[config.mk]
export PLATFORM = asap7
export DESIGN_NAME = dma_ctrl
export DESIGN_NICKNAME = d
export VERILOG_FILES = /design/src/rtl/dma_pkg.sv /design/src/rtl/dma_regs.sv /design/src/rtl/dma_ctrl.sv
export SDC_FILE = /design/constraint.sdc
export NUM_CORES = 1
export LEC_CHECK = 0
export BUFFER_PORTS_ARGS = -buffer_cell BUFx3_ASAP7_75t_R
export CAP_MARGIN = 40
export CORE_AREA = 0.8 0.8 9 9.2
export CORNER = BC
export CTS_BUF_LIST = BUFx8_ASAP7_75t_R
export DETAILED_ROUTE_END_ITERATION = 10
export DIE_AREA = 0 0 9.8 10
export PLACE_DENSITY = 0.91
export SYNTH_ARGS = -nofsm -noshare
export SYNTH_HDL_FRONTEND = slang
export SYNTH_SLANG_ARGS = --single-unit
[constraint.sdc]
# times in ps, capacitances in fF
create_clock -name clk -period 400 [get_ports clk]
set_input_delay 80 -clock clk [delete_from_list [all_inputs] [get_ports clk]]
set_output_delay 80 -clock clk [all_outputs]
set_load 2 [all_outputs]
[src/rtl/dma_pkg.sv]
// ============================================================================
// Module : dma_pkg
// Brief  : Shared encodings for the byte-copy DMA: FSM states, register
//          offsets and CTRL bit positions.
// Rev    : 1.0 - initial release
// ============================================================================
`default_nettype none

package dma_pkg;

    localparam logic [1:0] ST_IDLE   = 2'd0;
    localparam logic [1:0] ST_READ   = 2'd1;
    localparam logic [1:0] ST_WRITE  = 2'd2;
    localparam logic [1:0] ST_RESUME = 2'd3;

    localparam logic [1:0] REG_SRC  = 2'd0;
    localparam logic [1:0] REG_DST  = 2'd1;
    localparam logic [1:0] REG_LEN  = 2'd2;
    localparam logic [1:0] REG_CTRL = 2'd3;

    localparam int CTRL_START = 0;
    localparam int CTRL_DONE  = 1;
    localparam int CTRL_IE    = 2;
    localparam int CTRL_FILL  = 3;

endpackage

`default_nettype wire

[src/rtl/dma_regs.sv]
// ============================================================================
// Module : dma_regs
// Brief  : SRC/DST/LEN/CTRL register file, IO-window decode and registered
//          readback. FILL bit exists only when DMA_FILL_EN is defined.
// Rev    : 1.0 - initial release
// ============================================================================
`default_nettype none

module dma_regs
    import dma_pkg::*;
#(
    parameter logic [4:0] IO_BASE = 5'h00
) (
    input  logic       clk,
    input  logic       reset,
    input  logic [4:0] io_writeaddr,
    input  logic [7:0] io_writedata,
    input  logic       io_write_en,
    input  logic [4:0] io_readaddr,
    output logic [7:0] io_readdata,
    input  logic       busy,
    input  logic       step,
    input  logic       set_done,
    output logic [7:0] src,
    output logic [7:0] dst,
    output logic [7:0] len,
    output logic       ie,
    output logic       done,
    output logic       fill,
    output logic       start,
    output logic       start_fill
);

    logic [7:0] src_q, src_d;
    logic [7:0] dst_q, dst_d;
    logic [7:0] len_q, len_d;
    logic       ie_q, ie_d;
    logic       done_q, done_d;
    logic [7:0] rdata_q, rdata_d;
    logic       w_wr;
    logic       w_rd_hit;

    // Register writes are locked out for the whole transfer, including the
    // DMA's own memory writes that might alias the IO window.
    assign w_wr     = io_write_en && !busy && (io_writeaddr[4:2] == IO_BASE[4:2]);
    assign w_rd_hit = (io_readaddr[4:2] == IO_BASE[4:2]);
    assign start    = w_wr && (io_writeaddr[1:0] == REG_CTRL) && io_writedata[CTRL_START];

`ifdef DMA_FILL_EN
    logic fill_q, fill_d;

    assign start_fill = io_writedata[CTRL_FILL];
    assign fill       = fill_q;

    always_comb begin
        fill_d = fill_q;
        if (w_wr && (io_writeaddr[1:0] == REG_CTRL)) begin
            fill_d = io_writedata[CTRL_FILL];
        end
    end

    always_ff @(posedge clk) begin
        if (reset) begin
            fill_q <= 1'b0;
        end else begin
            fill_q <= fill_d;
        end
    end
`else
    assign start_fill = 1'b0;
    assign fill       = 1'b0;
`endif

    always_comb begin
        src_d  = src_q;
        dst_d  = dst_q;
        len_d  = len_q;
        ie_d   = ie_q;
        done_d = done_q;
        if (step) begin
            src_d = fill ? src_q : src_q + 8'd1;
            dst_d = dst_q + 8'd1;
            len_d = len_q - 8'd1;
        end else if (w_wr) begin
            case (io_writeaddr[1:0])
                REG_SRC: src_d = io_writedata;
                REG_DST: dst_d = io_writedata;
                REG_LEN: len_d = io_writedata;
                default: begin
                    ie_d = io_writedata[CTRL_IE];
                    if (io_writedata[CTRL_DONE]) begin
                        done_d = 1'b0;
                    end
                end
            endcase
        end
        // A zero-length START clears and sets DONE on the same edge; set wins.
        if (set_done) begin
            done_d = 1'b1;
        end
    end

    always_comb begin
        rdata_d = 8'h00;
        if (w_rd_hit) begin
            case (io_readaddr[1:0])
                REG_SRC: rdata_d = src_q;
                REG_DST: rdata_d = dst_q;
                REG_LEN: rdata_d = len_q;
                default: rdata_d = {4'b0000, fill, ie_q, done_q, busy};
            endcase
        end
    end

    always_ff @(posedge clk) begin
        if (reset) begin
            src_q   <= 8'h00;
            dst_q   <= 8'h00;
            len_q   <= 8'h00;
            ie_q    <= 1'b0;
            done_q  <= 1'b0;
            rdata_q <= 8'h00;
        end else begin
            src_q   <= src_d;
            dst_q   <= dst_d;
            len_q   <= len_d;
            ie_q    <= ie_d;
            done_q  <= done_d;
            rdata_q <= rdata_d;
        end
    end

    assign src         = src_q;
    assign dst         = dst_q;
    assign len         = len_q;
    assign ie          = ie_q;
    assign done        = done_q;
    assign io_readdata = rdata_q;

endmodule

`default_nettype wire

[src/rtl/dma_ctrl.sv]
// ============================================================================
// Module : dma_ctrl
// Brief  : Byte-copy DMA that stalls the core and borrows mem_ctrl's ports.
//          Optional fill mode enabled by the DMA_FILL_EN macro.
// Rev    : 1.0 - initial release
// ============================================================================
`default_nettype none

module dma_ctrl
    import dma_pkg::*;
#(
    parameter logic [4:0] IO_BASE = 5'h00
) (
    input  logic       clk,
    input  logic       reset,
    input  logic [4:0] io_writeaddr,
    input  logic [7:0] io_writedata,
    input  logic       io_write_en,
    input  logic [4:0] io_readaddr,
    output logic [7:0] io_readdata,
    input  logic [7:0] core_readaddr,
    input  logic [7:0] core_writeaddr,
    input  logic [7:0] core_writedata,
    input  logic       core_write_en,
    output logic [7:0] mem_readaddr,
    output logic [7:0] mem_writeaddr,
    output logic [7:0] mem_writedata,
    output logic       mem_write_en,
    input  logic [7:0] mem_readdata,
    output logic       core_stall,
    output logic       irq
);

    logic [1:0] state_q, state_d;
    logic [7:0] w_src, w_dst, w_len;
    logic       w_ie, w_done, w_fill;
    logic       w_start, w_start_fill;
    logic       w_busy, w_step, w_set_done;

    assign w_busy     = (state_q != ST_IDLE);
    assign w_step     = (state_q == ST_WRITE);
    assign w_set_done = (state_d == ST_RESUME) && (state_q != ST_RESUME);

    dma_regs #(
        .IO_BASE (IO_BASE)
    ) u_regs (
        .clk          (clk),
        .reset        (reset),
        .io_writeaddr (io_writeaddr),
        .io_writedata (io_writedata),
        .io_write_en  (io_write_en),
        .io_readaddr  (io_readaddr),
        .io_readdata  (io_readdata),
        .busy         (w_busy),
        .step         (w_step),
        .set_done     (w_set_done),
        .src          (w_src),
        .dst          (w_dst),
        .len          (w_len),
        .ie           (w_ie),
        .done         (w_done),
        .fill         (w_fill),
        .start        (w_start),
        .start_fill   (w_start_fill)
    );

    always_comb begin
        state_d = state_q;
        case (state_q)
            ST_IDLE: begin
                if (w_start) begin
                    if (w_len == 8'h00) begin
                        state_d = ST_RESUME;
                    end else if (w_start_fill) begin
                        state_d = ST_WRITE;
                    end else begin
                        state_d = ST_READ;
                    end
                end
            end
            ST_READ:  state_d = ST_WRITE;
            ST_WRITE: begin
                if (w_len == 8'h01) begin
                    state_d = ST_RESUME;
                end else if (w_fill) begin
                    state_d = ST_WRITE;
                end else begin
                    state_d = ST_READ;
                end
            end
            default:  state_d = ST_IDLE;
        endcase
    end

    always_ff @(posedge clk) begin
        if (reset) begin
            state_q <= ST_IDLE;
        end else begin
            state_q <= state_d;
        end
    end

    always_comb begin
        mem_readaddr  = core_readaddr;
        mem_writeaddr = core_writeaddr;
        mem_writedata = core_writedata;
        mem_write_en  = core_write_en;
        core_stall    = 1'b0;
        case (state_q)
            ST_READ: begin
                mem_readaddr = w_src;
                mem_write_en = 1'b0;
                core_stall   = 1'b1;
            end
            ST_WRITE: begin
                mem_readaddr  = w_src;
                mem_writeaddr = w_dst;
                mem_writedata = w_fill ? w_src : mem_readdata;
                // A reset landing on a WRITE cycle must not commit that byte.
                mem_write_en  = !reset;
                core_stall    = 1'b1;
            end
            ST_RESUME: core_stall = 1'b1;
            default: ;
        endcase
    end

    assign irq = w_done & w_ie;

endmodule

`default_nettype wire
=== After elaboration in Yosys (flattened, before gate mapping) ===
Index checks and enable logic that the tools add are counted.

* Register bits after elaboration: 36
* Output and inout port bits: 35
* Word-level logic and storage cells: 80

* $add $sub $neg: 3
* Equal/unequal tests: 13
* Mux-type cells: 24
* Bitwise operators: 4
* Reductions and logical operators: 29

{| class="wikitable"
|+ Operators with widths
! cell !! count
|-
| $mux W8 || 12
|-
| $pmux W8 S3 || 1
|-
| $add A8 B1 Y8 const B || 2
|-
| $reduce_bool A2 Y1 || 7
|-
| $eq A2 B2 Y1 const B || 6
|-
| $eq A8 B1 Y1 const B || 1
|-
| $logic_not A8 Y1 || 1
|-
| $sub A8 B1 Y8 const B || 1
|-
| $eq A2 B1 Y1 const B || 3
|-
| $logic_not A2 Y1 || 3
|-
| $logic_not A3 Y1 || 2
|-
| $mux W1 || 6
|-
| $mux W2 || 3
|-
| $pmux W2 S3 || 1
|-
| $reduce_and A2 Y1 || 3
|-
| $reduce_or A3 Y1 || 2
|-
| $logic_and A1 B1 Y1 || 5
|-
| $ne A2 B2 Y1 const B || 2
|-
| $reduce_and A4 Y1 || 1
|-
| $reduce_or A2 Y1 || 2
|-
| $not A1 Y1 || 3
|-
| $reduce_and A3 Y1 || 1
|-
| $logic_not A1 Y1 || 2
|-
| $ne A2 B1 Y1 const B || 1
|-
| other kinds (2) || 2
|}

=== Logic depth before layout (Yosys ltp) ===
Gate-level depths: netlist (run 1).

* Word-level depth: 12
* Gate-level depth with buffers: 7
* Depth with buffers taken out: 6

=== Cells and area by module ===
From an unflattened synthesis (run 1), not the netlist that was laid out.

* Cell total of the unflattened synthesis: 375
* Area, all modules: 41.145 um2

{| class="wikitable"
|+ By module, submodules not included
! module !! instances !! cells an instance !! area an instance (um2)
|-
| dma_regs || 1 || 275 || 31.478
|-
| dma_ctrl || 1 || 100 || 9.667
|}

=== Worst setup path after synthesis (run 1) ===
No wires, ideal clock.

* Kind: reg2out
* From: register state_q[1]
* To: output mem_writeaddr[5]
* Arrival time: 172.3 ps
* Data required time: 320.0 ps
* Slack: 147.7 ps
* Stages on the path, launching flop included: 8
* Cells stage by stage: DFFHQNx1 -> BUFx4f -> INVx1 -> NAND2x1 -> BUFx3 -> BUFx2 -> NOR2x1 -> AO21x1

* Longest elaborated chain between the ends: 2

{| class="wikitable"
|+ RTL lines
! what !! RTL line !! RTL
|-
| start, declared || dma_ctrl.sv:34 || <nowiki>logic [1:0] state_q, state_d;</nowiki>
|-
| start signal, assigned || dma_ctrl.sv:99 || <nowiki>state_q <= state_d;</nowiki>
|-
| $eq A2 B2 Y1 || dma_ctrl.sv:109 || <nowiki>case (state_q)</nowiki>
|-
| $mux W8 || dma_ctrl.sv:109 ||
|-
| end, declared || dma_ctrl.sv:26 || <nowiki>output logic [7:0] mem_writeaddr,</nowiki>
|}

Every way passes these cells.

=== Worst setup path in the final report (run 1) ===
Same ends and word-level chain as after synthesis.

==> out/results.txt, run 1 <==
status -> completed
share of cells above drive strength 1 -> 40.20%
post-route antenna net violation count -> 0
Die W -> 9.800 um
syn nets -> 386
Area Growth Syn to Fin -> 24.21%
CTS tree -> done
fin area -> 46.67 um2
DRT iter0 DRCs -> 88
Finished Core Util -> 68.38%
simple logic cell fraction of the synthesized area -> 28.29%
IO Pins -> 89
static leakage -> 31.26 nW
total power -> 0.3199 mW
Initial Utilization -> 55.05%
Worst Reg2Reg Path Length in Cells -> 6
Crit Path Max Fanout -> 21
crit path kind -> flip-flop to primary output
WP data required -> 320 ps
worst-margin pin slew -> 120.4 ps
reg2reg setup slack -> 105 ps
vias in the first global route -> 3207
final hold vios -> 0
CP startpoint kind -> flip-flop
Total Nets Final -> 461
worst skew pair latency -> 36 ps
clock root buffer -> BUFx8
final WL -> 888 um
RSZ-0062 raised after global routing -> false
CP endpoint -> mem_writeaddr[5]
maximum clock path buffer count -> 2
Worst VDD drop -> 2019 uV
Post-DP HPWL -> 688.3 um
Peak Freq -> 2900 MHz
Max-slew headroom -> 62.37%
Final Max Slew Viols -> 0
asr flop ratio synth -> 0%
Post-Syn Instances -> 332
compound-gate portion of the synthesized area -> 34.50%
maxcap violations -> 0
final period utilization -> 86.21%
Mapped Area -> 37.57 um2
wire length on M3 -> 448 um
GRT Total Usage -> 11.05%
sequential fraction of the synthesis area -> 27.94%
Reg2Reg Capture Point -> u_regs.dst[7]
largest net degree at the start of global routing -> 23
Setup crit start -> state_q[1]
critical path endpoint category -> primary output
die area -> 98.00 um2
routed wl M4 -> 90 um
Mean Syn Cell Area -> 0.1132 um2
Top FF cell, synth -> DFFHQNx1
placed cell area -> 45.50 um2
reg2reg start -> state_q[1]
HP Class -> flip-flop to flip-flop
clock transition at the registers of the reported paths -> 12 ps
synthesized-area fraction occupied by adder cells -> 0%
synth warn -> 1
Initial DRT Pass Iterations -> 4
vias -> 3410
routability cong. -> 0.5654
drt wl/cell -> 1.889 um
TNS Setup -> 0 ps
Core ar. -> 68.25 um2
grt total ovfl -> 0
cts bufs inserted -> 5
PD cells -> 6854 nW/um2
distinct cell type count of the synthesized netlist -> 33
worst clock skew -> 1.885 ps
Ant. Diodes -> 0
clock sink total -> 36
xor-xnor portion of the synthesized cell area -> 0.4269%
largest family of logic cells by synthesized area -> compound AO/OA/AOI/OAI gates
synthesized flop and latch total -> 36
min cycle time layout -> 344.8 ps
CP arrival -> 265 ps
first-pass GRT wire length -> 1406 um
die height -> 10 um
hold_buf cts -> 0
DR vias/cell -> 7.255
post-CTS sizing -> 0
M2 Wirelength -> 297 um
Post CTS Setup Buffer Count -> 0
DRC viols -> 0
IO buf count -> 88
final setup fails -> 0
# rows -> 31
H-tree Lvls -> 2
==> cells in the final DEF, fill, tap and decap left out <==
| master | count |
|---|---|
| INVx4 | 1 |
| AO22x1 | 3 |
| AND3x1 | 24 |
| AO21x1 | 37 |
| INVx2 | 2 |
| BUFx3 | 90 |
| AO32x1 | 9 |
| OR5x2 | 1 |
| NOR2x1 | 18 |
| OA33x2 | 1 |
| OA211x2 | 13 |
| AND3x2 | 1 |
| OR5x1 | 2 |
| OA21x2 | 34 |
| OAI22x1 | 2 |
| OR3x1 | 12 |
| DFFHQNx1 | 36 |
| AND2x4 | 1 |
| AOI22x1 | 1 |
| OAI21x1 | 1 |
| OR4x1 | 4 |
| BUFx8 | 6 |
| INVx1 | 34 |
| AND2x2 | 12 |
| OR2x2 | 1 |
| AND5x1 | 1 |
| AOI211x1 | 4 |
| AND4x1 | 9 |
| AOI21x1 | 15 |
| AO221x1 | 1 |
| XOR2x2 | 1 |
| NAND2x1 | 31 |
==> cells in the mapped netlist, types with 2 or more instances <==
| library cell | number | area (um2) |
|---|---|---|
| AO32x1 | 9 | 1.050 |
| OA21x2 | 34 | 3.470 |
| DFFHQNx1 | 36 | 10.50 |
| AND4x1 | 9 | 0.9185 |
| INVx1 | 34 | 1.487 |
| BUFx3 | 2 | 0.1750 |
| AOI211x1 | 4 | 0.6998 |
| BUFx2 | 18 | 1.312 |
| OR4x1 | 4 | 0.4082 |
| AO22x1 | 3 | 0.3937 |
| AND3x1 | 24 | 2.100 |
| NOR2x1 | 18 | 1.575 |
| OR5x1 | 2 | 0.2333 |
| AND2x2 | 12 | 1.050 |
| NAND2x1 | 31 | 2.712 |
| OR3x1 | 12 | 1.050 |
| AO21x1 | 37 | 3.237 |
| OA211x2 | 13 | 1.516 |
| OAI22x1 | 2 | 0.2916 |
| AOI21x1 | 15 | 1.750 |
==> state kept, by name (all words and copies together) (netlist names) <==
| name | flops |
|---|---|
| state_q | 2 |
| u_regs.done | 1 |
| u_regs.dst | 8 |
| u_regs.ie | 1 |
| u_regs.io_readdata | 8 |
| u_regs.len | 8 |
| u_regs.src | 8 |
==> where the power goes <==
part	switching [mW]	internal, mW	leakage [nW]
sequential	0.00218	0.138	5.94
combinational	0.0264	0.0339	24.3
clock	0.0499	0.0693	0.978
==> cell type report <==
class,instances,area [um2]
multi-input combinational,239,23.75
fill,368,21.58
sequential,36,10.50
timing repair buffer,90,7.873
tap,62,1.808
inverter,35,1.575
clock buffer,6,1.050
clock inverter,2,0.1166
==> cell families (layout without fill, tap and decap cells) <==
kind of cell              count (synthesis)  in the layout
AOI/OAI and AO/OA                       121            121
DFF                                      36             36
xor gates and xnor gates                  1              1
and+or+nand+nor                         117            117
buffers and inverters                    57            133
==> per-layer routing <==
metal	vias to the layer above	GRT usage [%]	share of wire [%]
M1	1330	-	-
M6	0	0	0
M3	275	23.66	50
M2	1731	22.18	33
M7	-	0	0
M4	74	3.085	10
M5	0	4.571	5.7
==> per-stage QoR <==
step	cells	setup WS, ps	hold slack, ps
2_1_floorplan	332	147.7	45.97
3_3_place_gp	462	103.8	47.99
3_5_place_dp	462	97.66	48.66
4_1_cts	470	57.12	48.95
5_1_grt	470	43.43	51.13
6_report	470	55.16	49.79
==> worst max-delay path, stage by stage (launching register included) <==
cell      delay, ps
DFFHQNx1         56
INVx1            45
NAND2x1          73
NOR2x1           17
AO21x1           19
BUFx3            14
==> worst min path at each step <==
stage                        from            end  slack [ps]  cells past startpoint
finish              u_regs.len[7]  u_regs.len[7]          50                      2
global placement    u_regs.len[7]  u_regs.len[7]          48                      2
floorplan           u_regs.len[7]  u_regs.len[7]          46                      2
global route        u_regs.len[7]  u_regs.len[7]          51                      2
CTS                 u_regs.len[7]  u_regs.len[7]          49                      2
detailed placement  u_regs.len[7]  u_regs.len[7]          49                      2
(Power assumes the default switching activity.)
==> inputs of run 2 (changes only) <==
--- a/config.mk
+++ b/config.mk
@@ -12,7 +12,7 @@
 export CTS_BUF_LIST = BUFx8_ASAP7_75t_R
 export DETAILED_ROUTE_END_ITERATION = 10
 export DIE_AREA = 0 0 9.8 10
-export PLACE_DENSITY = 0.91
+export PLACE_DENSITY = 0.87
 export SYNTH_ARGS = -nofsm -noshare
 export SYNTH_HDL_FRONTEND = slang
 export SYNTH_SLANG_ARGS = --single-unit
==> run 2 against run 1 <==
Compared with the run above:
- clock skew is 0.21 ps lower
- sequential power hardly changed
- count of clock-buffer cells in the layout is 1 lower
- first-iteration DRC count is 43% lower
- die area stayed put
- largest cell class unchanged
==> out/results.txt, run 2 (synthesis gave the netlist of run 1 again) <==
status -> completed
cell-internal power -> 0.2325 mW
crit path kind -> flip-flop to primary output
grt total ovfl -> 0
clock root buffer -> BUFx8
Die W -> 9.800 um
wire length on M3 -> 429 um
post-route antenna net violation count -> 0
IO buf count -> 88
first-pass GRT wire length -> 1413 um
CTS tree -> done
Psw -> 0.08171 mW
GRT Total Usage -> 11.12%
CP arrival -> 265 ps
maximum clock path buffer count -> 2
worst-margin pin slew -> 119.9 ps
min cycle time layout -> 345.4 ps
WP data required -> 320 ps
hold_sp -> u_regs.len[7]
Hold Crit Endpoint -> u_regs.len[7]
Post-DP HPWL -> 690.1 um
clock network power share -> 36.2%
post-CTS sizing -> 0
final hold vios -> 0
switching share of power -> 26.01%
RSZ-0062 raised after global routing -> false
drt wl/cell -> 1.860 um
die height -> 10 um
clock transition at the registers of the reported paths -> 12 ps
Peak Freq -> 2895 MHz
Total Nets Final -> 461
reg2reg setup slack -> 105 ps
HP Class -> flip-flop to flip-flop
DRT iter0 DRCs -> 50
Buf/Inv on CP -> 2
static leakage -> 31.19 nW
Final Max Slew Viols -> 0
vias in the first global route -> 3148
Crit Path Max Fanout -> 21
delay-heaviest family, CP -> simple AND/OR/NAND/NOR gates
final WL -> 874 um
Core ar. -> 68.25 um2
TNS Setup -> 0 ps
final setup fails -> 0
Reg2Reg Capture Point -> u_regs.dst[7]
largest net degree at the start of global routing -> 23
# rows -> 31
routed wl M4 -> 97 um
commonest non-fill, non-tap cell in the layout -> BUFx3
Critical Path, Cell by Cell -> INVx1, NAND2x1, NOR2x1, AO21x1, BUFx3
Ant. Diodes -> 0
final period utilization -> 86.35%
Max-slew headroom -> 62.54%
vias -> 3319
register area -> 10.50 um2
most frequent cells in the layout -> BUFx3, AO21x1, DFFHQNx1
Comb pwr share -> 19.2%
Initial DRT Pass Iterations -> 4
worst clock skew -> 1.672 ps
Hold Crit Depth -> 2
Initial Utilization -> 55.05%
Slowest-stage cell, CP -> NAND2x1
Area Growth Syn to Fin -> 24.02%
routability cong. -> 0.5633
DRC viols -> 0
Post CTS Setup Buffer Count -> 0
area of the multi-input gates -> 23.75 um2
H-tree Lvls -> 2
Worst Reg2Reg Path Length in Cells -> 6
Worst VDD drop -> 1923 uV
maxcap violations -> 0
worst skew pair latency -> 36 ps
# fillers -> 390
reg2reg start -> state_q[1]
Placed Instances -> 462
Final Non-Filler Cells -> 470
total power -> 0.3142 mW
die area -> 98.00 um2
Flop pwr share -> 44.7%
Finished Core Util -> 68.28%
hold_buf cts -> 0
DR vias/cell -> 7.062
CP startpoint kind -> flip-flop
clock sink total -> 36
share of cells above drive strength 1 -> 40.20%
PD cells -> 6743 nW/um2
slowest stage delay, CP -> 74 ps
M2 Wirelength -> 291 um
IO Pins -> 89
critical path endpoint category -> primary output
cts bufs inserted -> 5
-- run 2: power groups by stage --
stage	sequential, mW	clock, mW	combinational (mW)
after global placement	0.145	0	0.0595
after detailed placement	0.145	0	0.0600
final	0.140	0.114	0.0602
after floorplan	0.144	0	0.0324
after CTS	0.140	0.114	0.0602
after global routing	0.140	0.117	0.0624
-- run 2: layer usage --
metal,up-vias,track usage (%),share of wire (%)
M1,1330,-,-
M2,1648,23.19,33
M3,266,23.37,49
M4,75,2.797,11
M5,0,4.484,6.4
M6,0,0,0
M7,-,0,0
-- run 2: layout make-up --
class                           count  share of cell area [%]
Clock buffer                        5                   1.877
Sequential cell                    36                   22.53
Multi-Input combinational cell    239                   50.97
Timing Repair Buffer               90                   16.90
Clock inverter                      3                  0.4693
Tap cell                           62                   3.880
Inverter                           35                   3.379
-- run 2: worst max-delay path by stage --
stage	from	endpoint	slack (ps)	cells after the start
2_1_floorplan	state_q[1]	mem_writeaddr[5]	148	7
3_3_place_gp	state_q[1]	mem_writeaddr[7]	104	5
3_5_place_dp	state_q[1]	mem_writeaddr[5]	97	5
4_1_cts	state_q[1]	mem_writeaddr[5]	57	5
5_1_grt	state_q[1]	mem_writeaddr[5]	45	5
6_report	state_q[1]	mem_writeaddr[5]	55	5
-- run 2: worst register-to-register path, stage delays in order (launching register included) --
cell      delay, ps
DFFHQNx1         55
INVx1            44
NAND2x1          76
BUFx3            44
OAI21x1          29
NAND2x1          18
AO32x1           21
-- run 2: stage by stage --
stage	setup WS (ps)	area (um2)	hold WS, ps
floorplan	147.7	37.57	45.97
global placement	103.5	45.50	47.89
detailed placement	96.79	45.50	48.03
CTS	57.06	46.60	48.39
global route	44.94	46.60	50.83
finish	54.59	46.60	49.36
==> inputs of run 3 (changes only) <==
==> constraint.sdc (replaced) <==
# times in ps, capacitances in fF
create_clock -name clk -period 440 [get_ports clk]
set_input_delay 88 -clock clk [delete_from_list [all_inputs] [get_ports clk]]
set_output_delay 88 -clock clk [all_outputs]
set_load 2 [all_outputs]
==> run 3 against run 2 <==
Compared with the run above:
- clock power is 7% lower
- non-clock buffer count unchanged
- via count rose by 2.6%
==> out/results.txt, run 3 (synthesis gave the netlist of run 1 again) <==
Psw -> 0.06942 mW
CTS tree -> done
DR vias/cell -> 7.245
commonest non-fill, non-tap cell in the layout -> BUFx3
cell-internal power -> 0.2191 mW
share of cells above drive strength 1 -> 39.71%
drt wl/cell -> 1.836 um
# rows -> 31
final period utilization -> 81.58%
Hold Slack -> 49.86 ps
largest net degree at the start of global routing -> 25
maxcap violations -> 0
final WL -> 863 um
status -> completed
M2 Wirelength -> 280 um
CP startpoint kind -> flip-flop
Initial Utilization -> 55.05%
RSZ-0062 raised after global routing -> false
Ant. Diodes -> 0
final hold vios -> 0
Comb pwr share -> 19.0%
clock root buffer -> BUFx8
Peak Freq -> 2786 MHz
Initial DRT Pass Iterations -> 4
Final Max Slew Viols -> 0
H-tree Lvls -> 2
wire length on M3 -> 432 um
Die W -> 9.800 um
worst skew pair latency -> 36 ps
total power -> 0.2885 mW
Top Layer Used -> M5
DRT iter0 DRCs -> 73
final setup fails -> 0
Core ar. -> 68.25 um2
Post CTS Setup Buffer Count -> 0
Max-slew headroom -> 58.98%
first-pass GRT wire length -> 1389 um
routed wl M4 -> 94 um
maximum clock path buffer count -> 2
Total Nets Final -> 461
worst-margin pin slew -> 131.3 ps
worst clock skew -> 2.089 ps
clock sink total -> 36
static leakage -> 31.22 nW
TNS Setup -> 0 ps
vias -> 3405
Flop pwr share -> 44.2%
IO buf count -> 88
HP Class -> flip-flop to flip-flop
grt total ovfl -> 0
vias in the first global route -> 3201
die height -> 10 um
hold_buf cts -> 0
clock network power share -> 36.8%
die area -> 98.00 um2
PD cells -> 6186 nW/um2
clock transition at the registers of the reported paths -> 12 ps
DRC viols -> 0
switching share of power -> 24.06%
GRT Total Usage -> 10.76%
Post-DP HPWL -> 673.7 um
Crit Path Max Fanout -> 24
Worst VDD drop -> 2001 uV
Area Growth Syn to Fin -> 24.14%
min cycle time layout -> 358.9 ps
CP arrival -> 271 ps
IO Pins -> 89
most frequent cells in the layout -> BUFx3, AO21x1, INVx1, DFFHQNx1, OA21x2
WP data required -> 352 ps
critical path endpoint category -> primary output
crit path kind -> flip-flop to primary output
routability cong. -> 0.5527
Finished Core Util -> 68.34%
post-CTS sizing -> 0
post-route antenna net violation count -> 0
cts bufs inserted -> 5
-- run 3: layout make-up --
cell class	instances	area, um2
repair buffers	90	7.873
fillers	382	21.61
flip-flops and latches	36	10.50
well taps	62	1.808
inverters	35	1.575
clock inverters	2	0.08748
multi-input cells	239	23.75
clock buffers	6	1.050
-- run 3: worst max-delay path, cell delays in order (launching register included) --
cell      delay [ps]
DFFHQNx1          55
INVx1             44
NAND2x1           77
NOR2x1            17
AO21x1            19
BUFx3             14
-- run 3: worst paths after layout --
kind | from | cells past startpoint | slack (ps) | endpoint
worst max-delay path | state_q[1] | 5 | 81 | mem_writeaddr[4]
worst max register to register | state_q[1] | 6 | 143 | u_regs.dst[3]
worst min register to register | u_regs.len[7] | 2 | 50 | u_regs.len[7]
worst min-delay path | u_regs.len[7] | 2 | 50 | u_regs.len[7]
-- run 3: power by group through the flow --
stage                     combinational (mW)  clock (mW)  sequential (mW)
after CTS                             0.0548       0.106            0.128
after global routing                  0.0567       0.109            0.128
after global placement                0.0541           0            0.131
after floorplan                       0.0295           0            0.131
after detailed placement              0.0546           0            0.131
final                                 0.0548       0.106            0.128
-- run 3: stage by stage --
stage	cell area [um2]	instances	setup slack (ps)
floorplan	37.57	332	179.7
finish	46.64	470	81.06
global placement	45.50	462	130.9
CTS	46.64	470	85.60
global route	46.64	470	70.20
detailed placement	45.50	462	125.1
-- run 3: per-layer routing --
| layer | vias up | global-route usage, % |
|---|---|---|
| M1 | 1330 | - |
| M2 | 1731 | 22.17 |
| M3 | 273 | 22.82 |
| M4 | 71 | 2.509 |
| M5 | 0 | 4.571 |
| M6 | 0 | 0 |
| M7 | - | 0 |
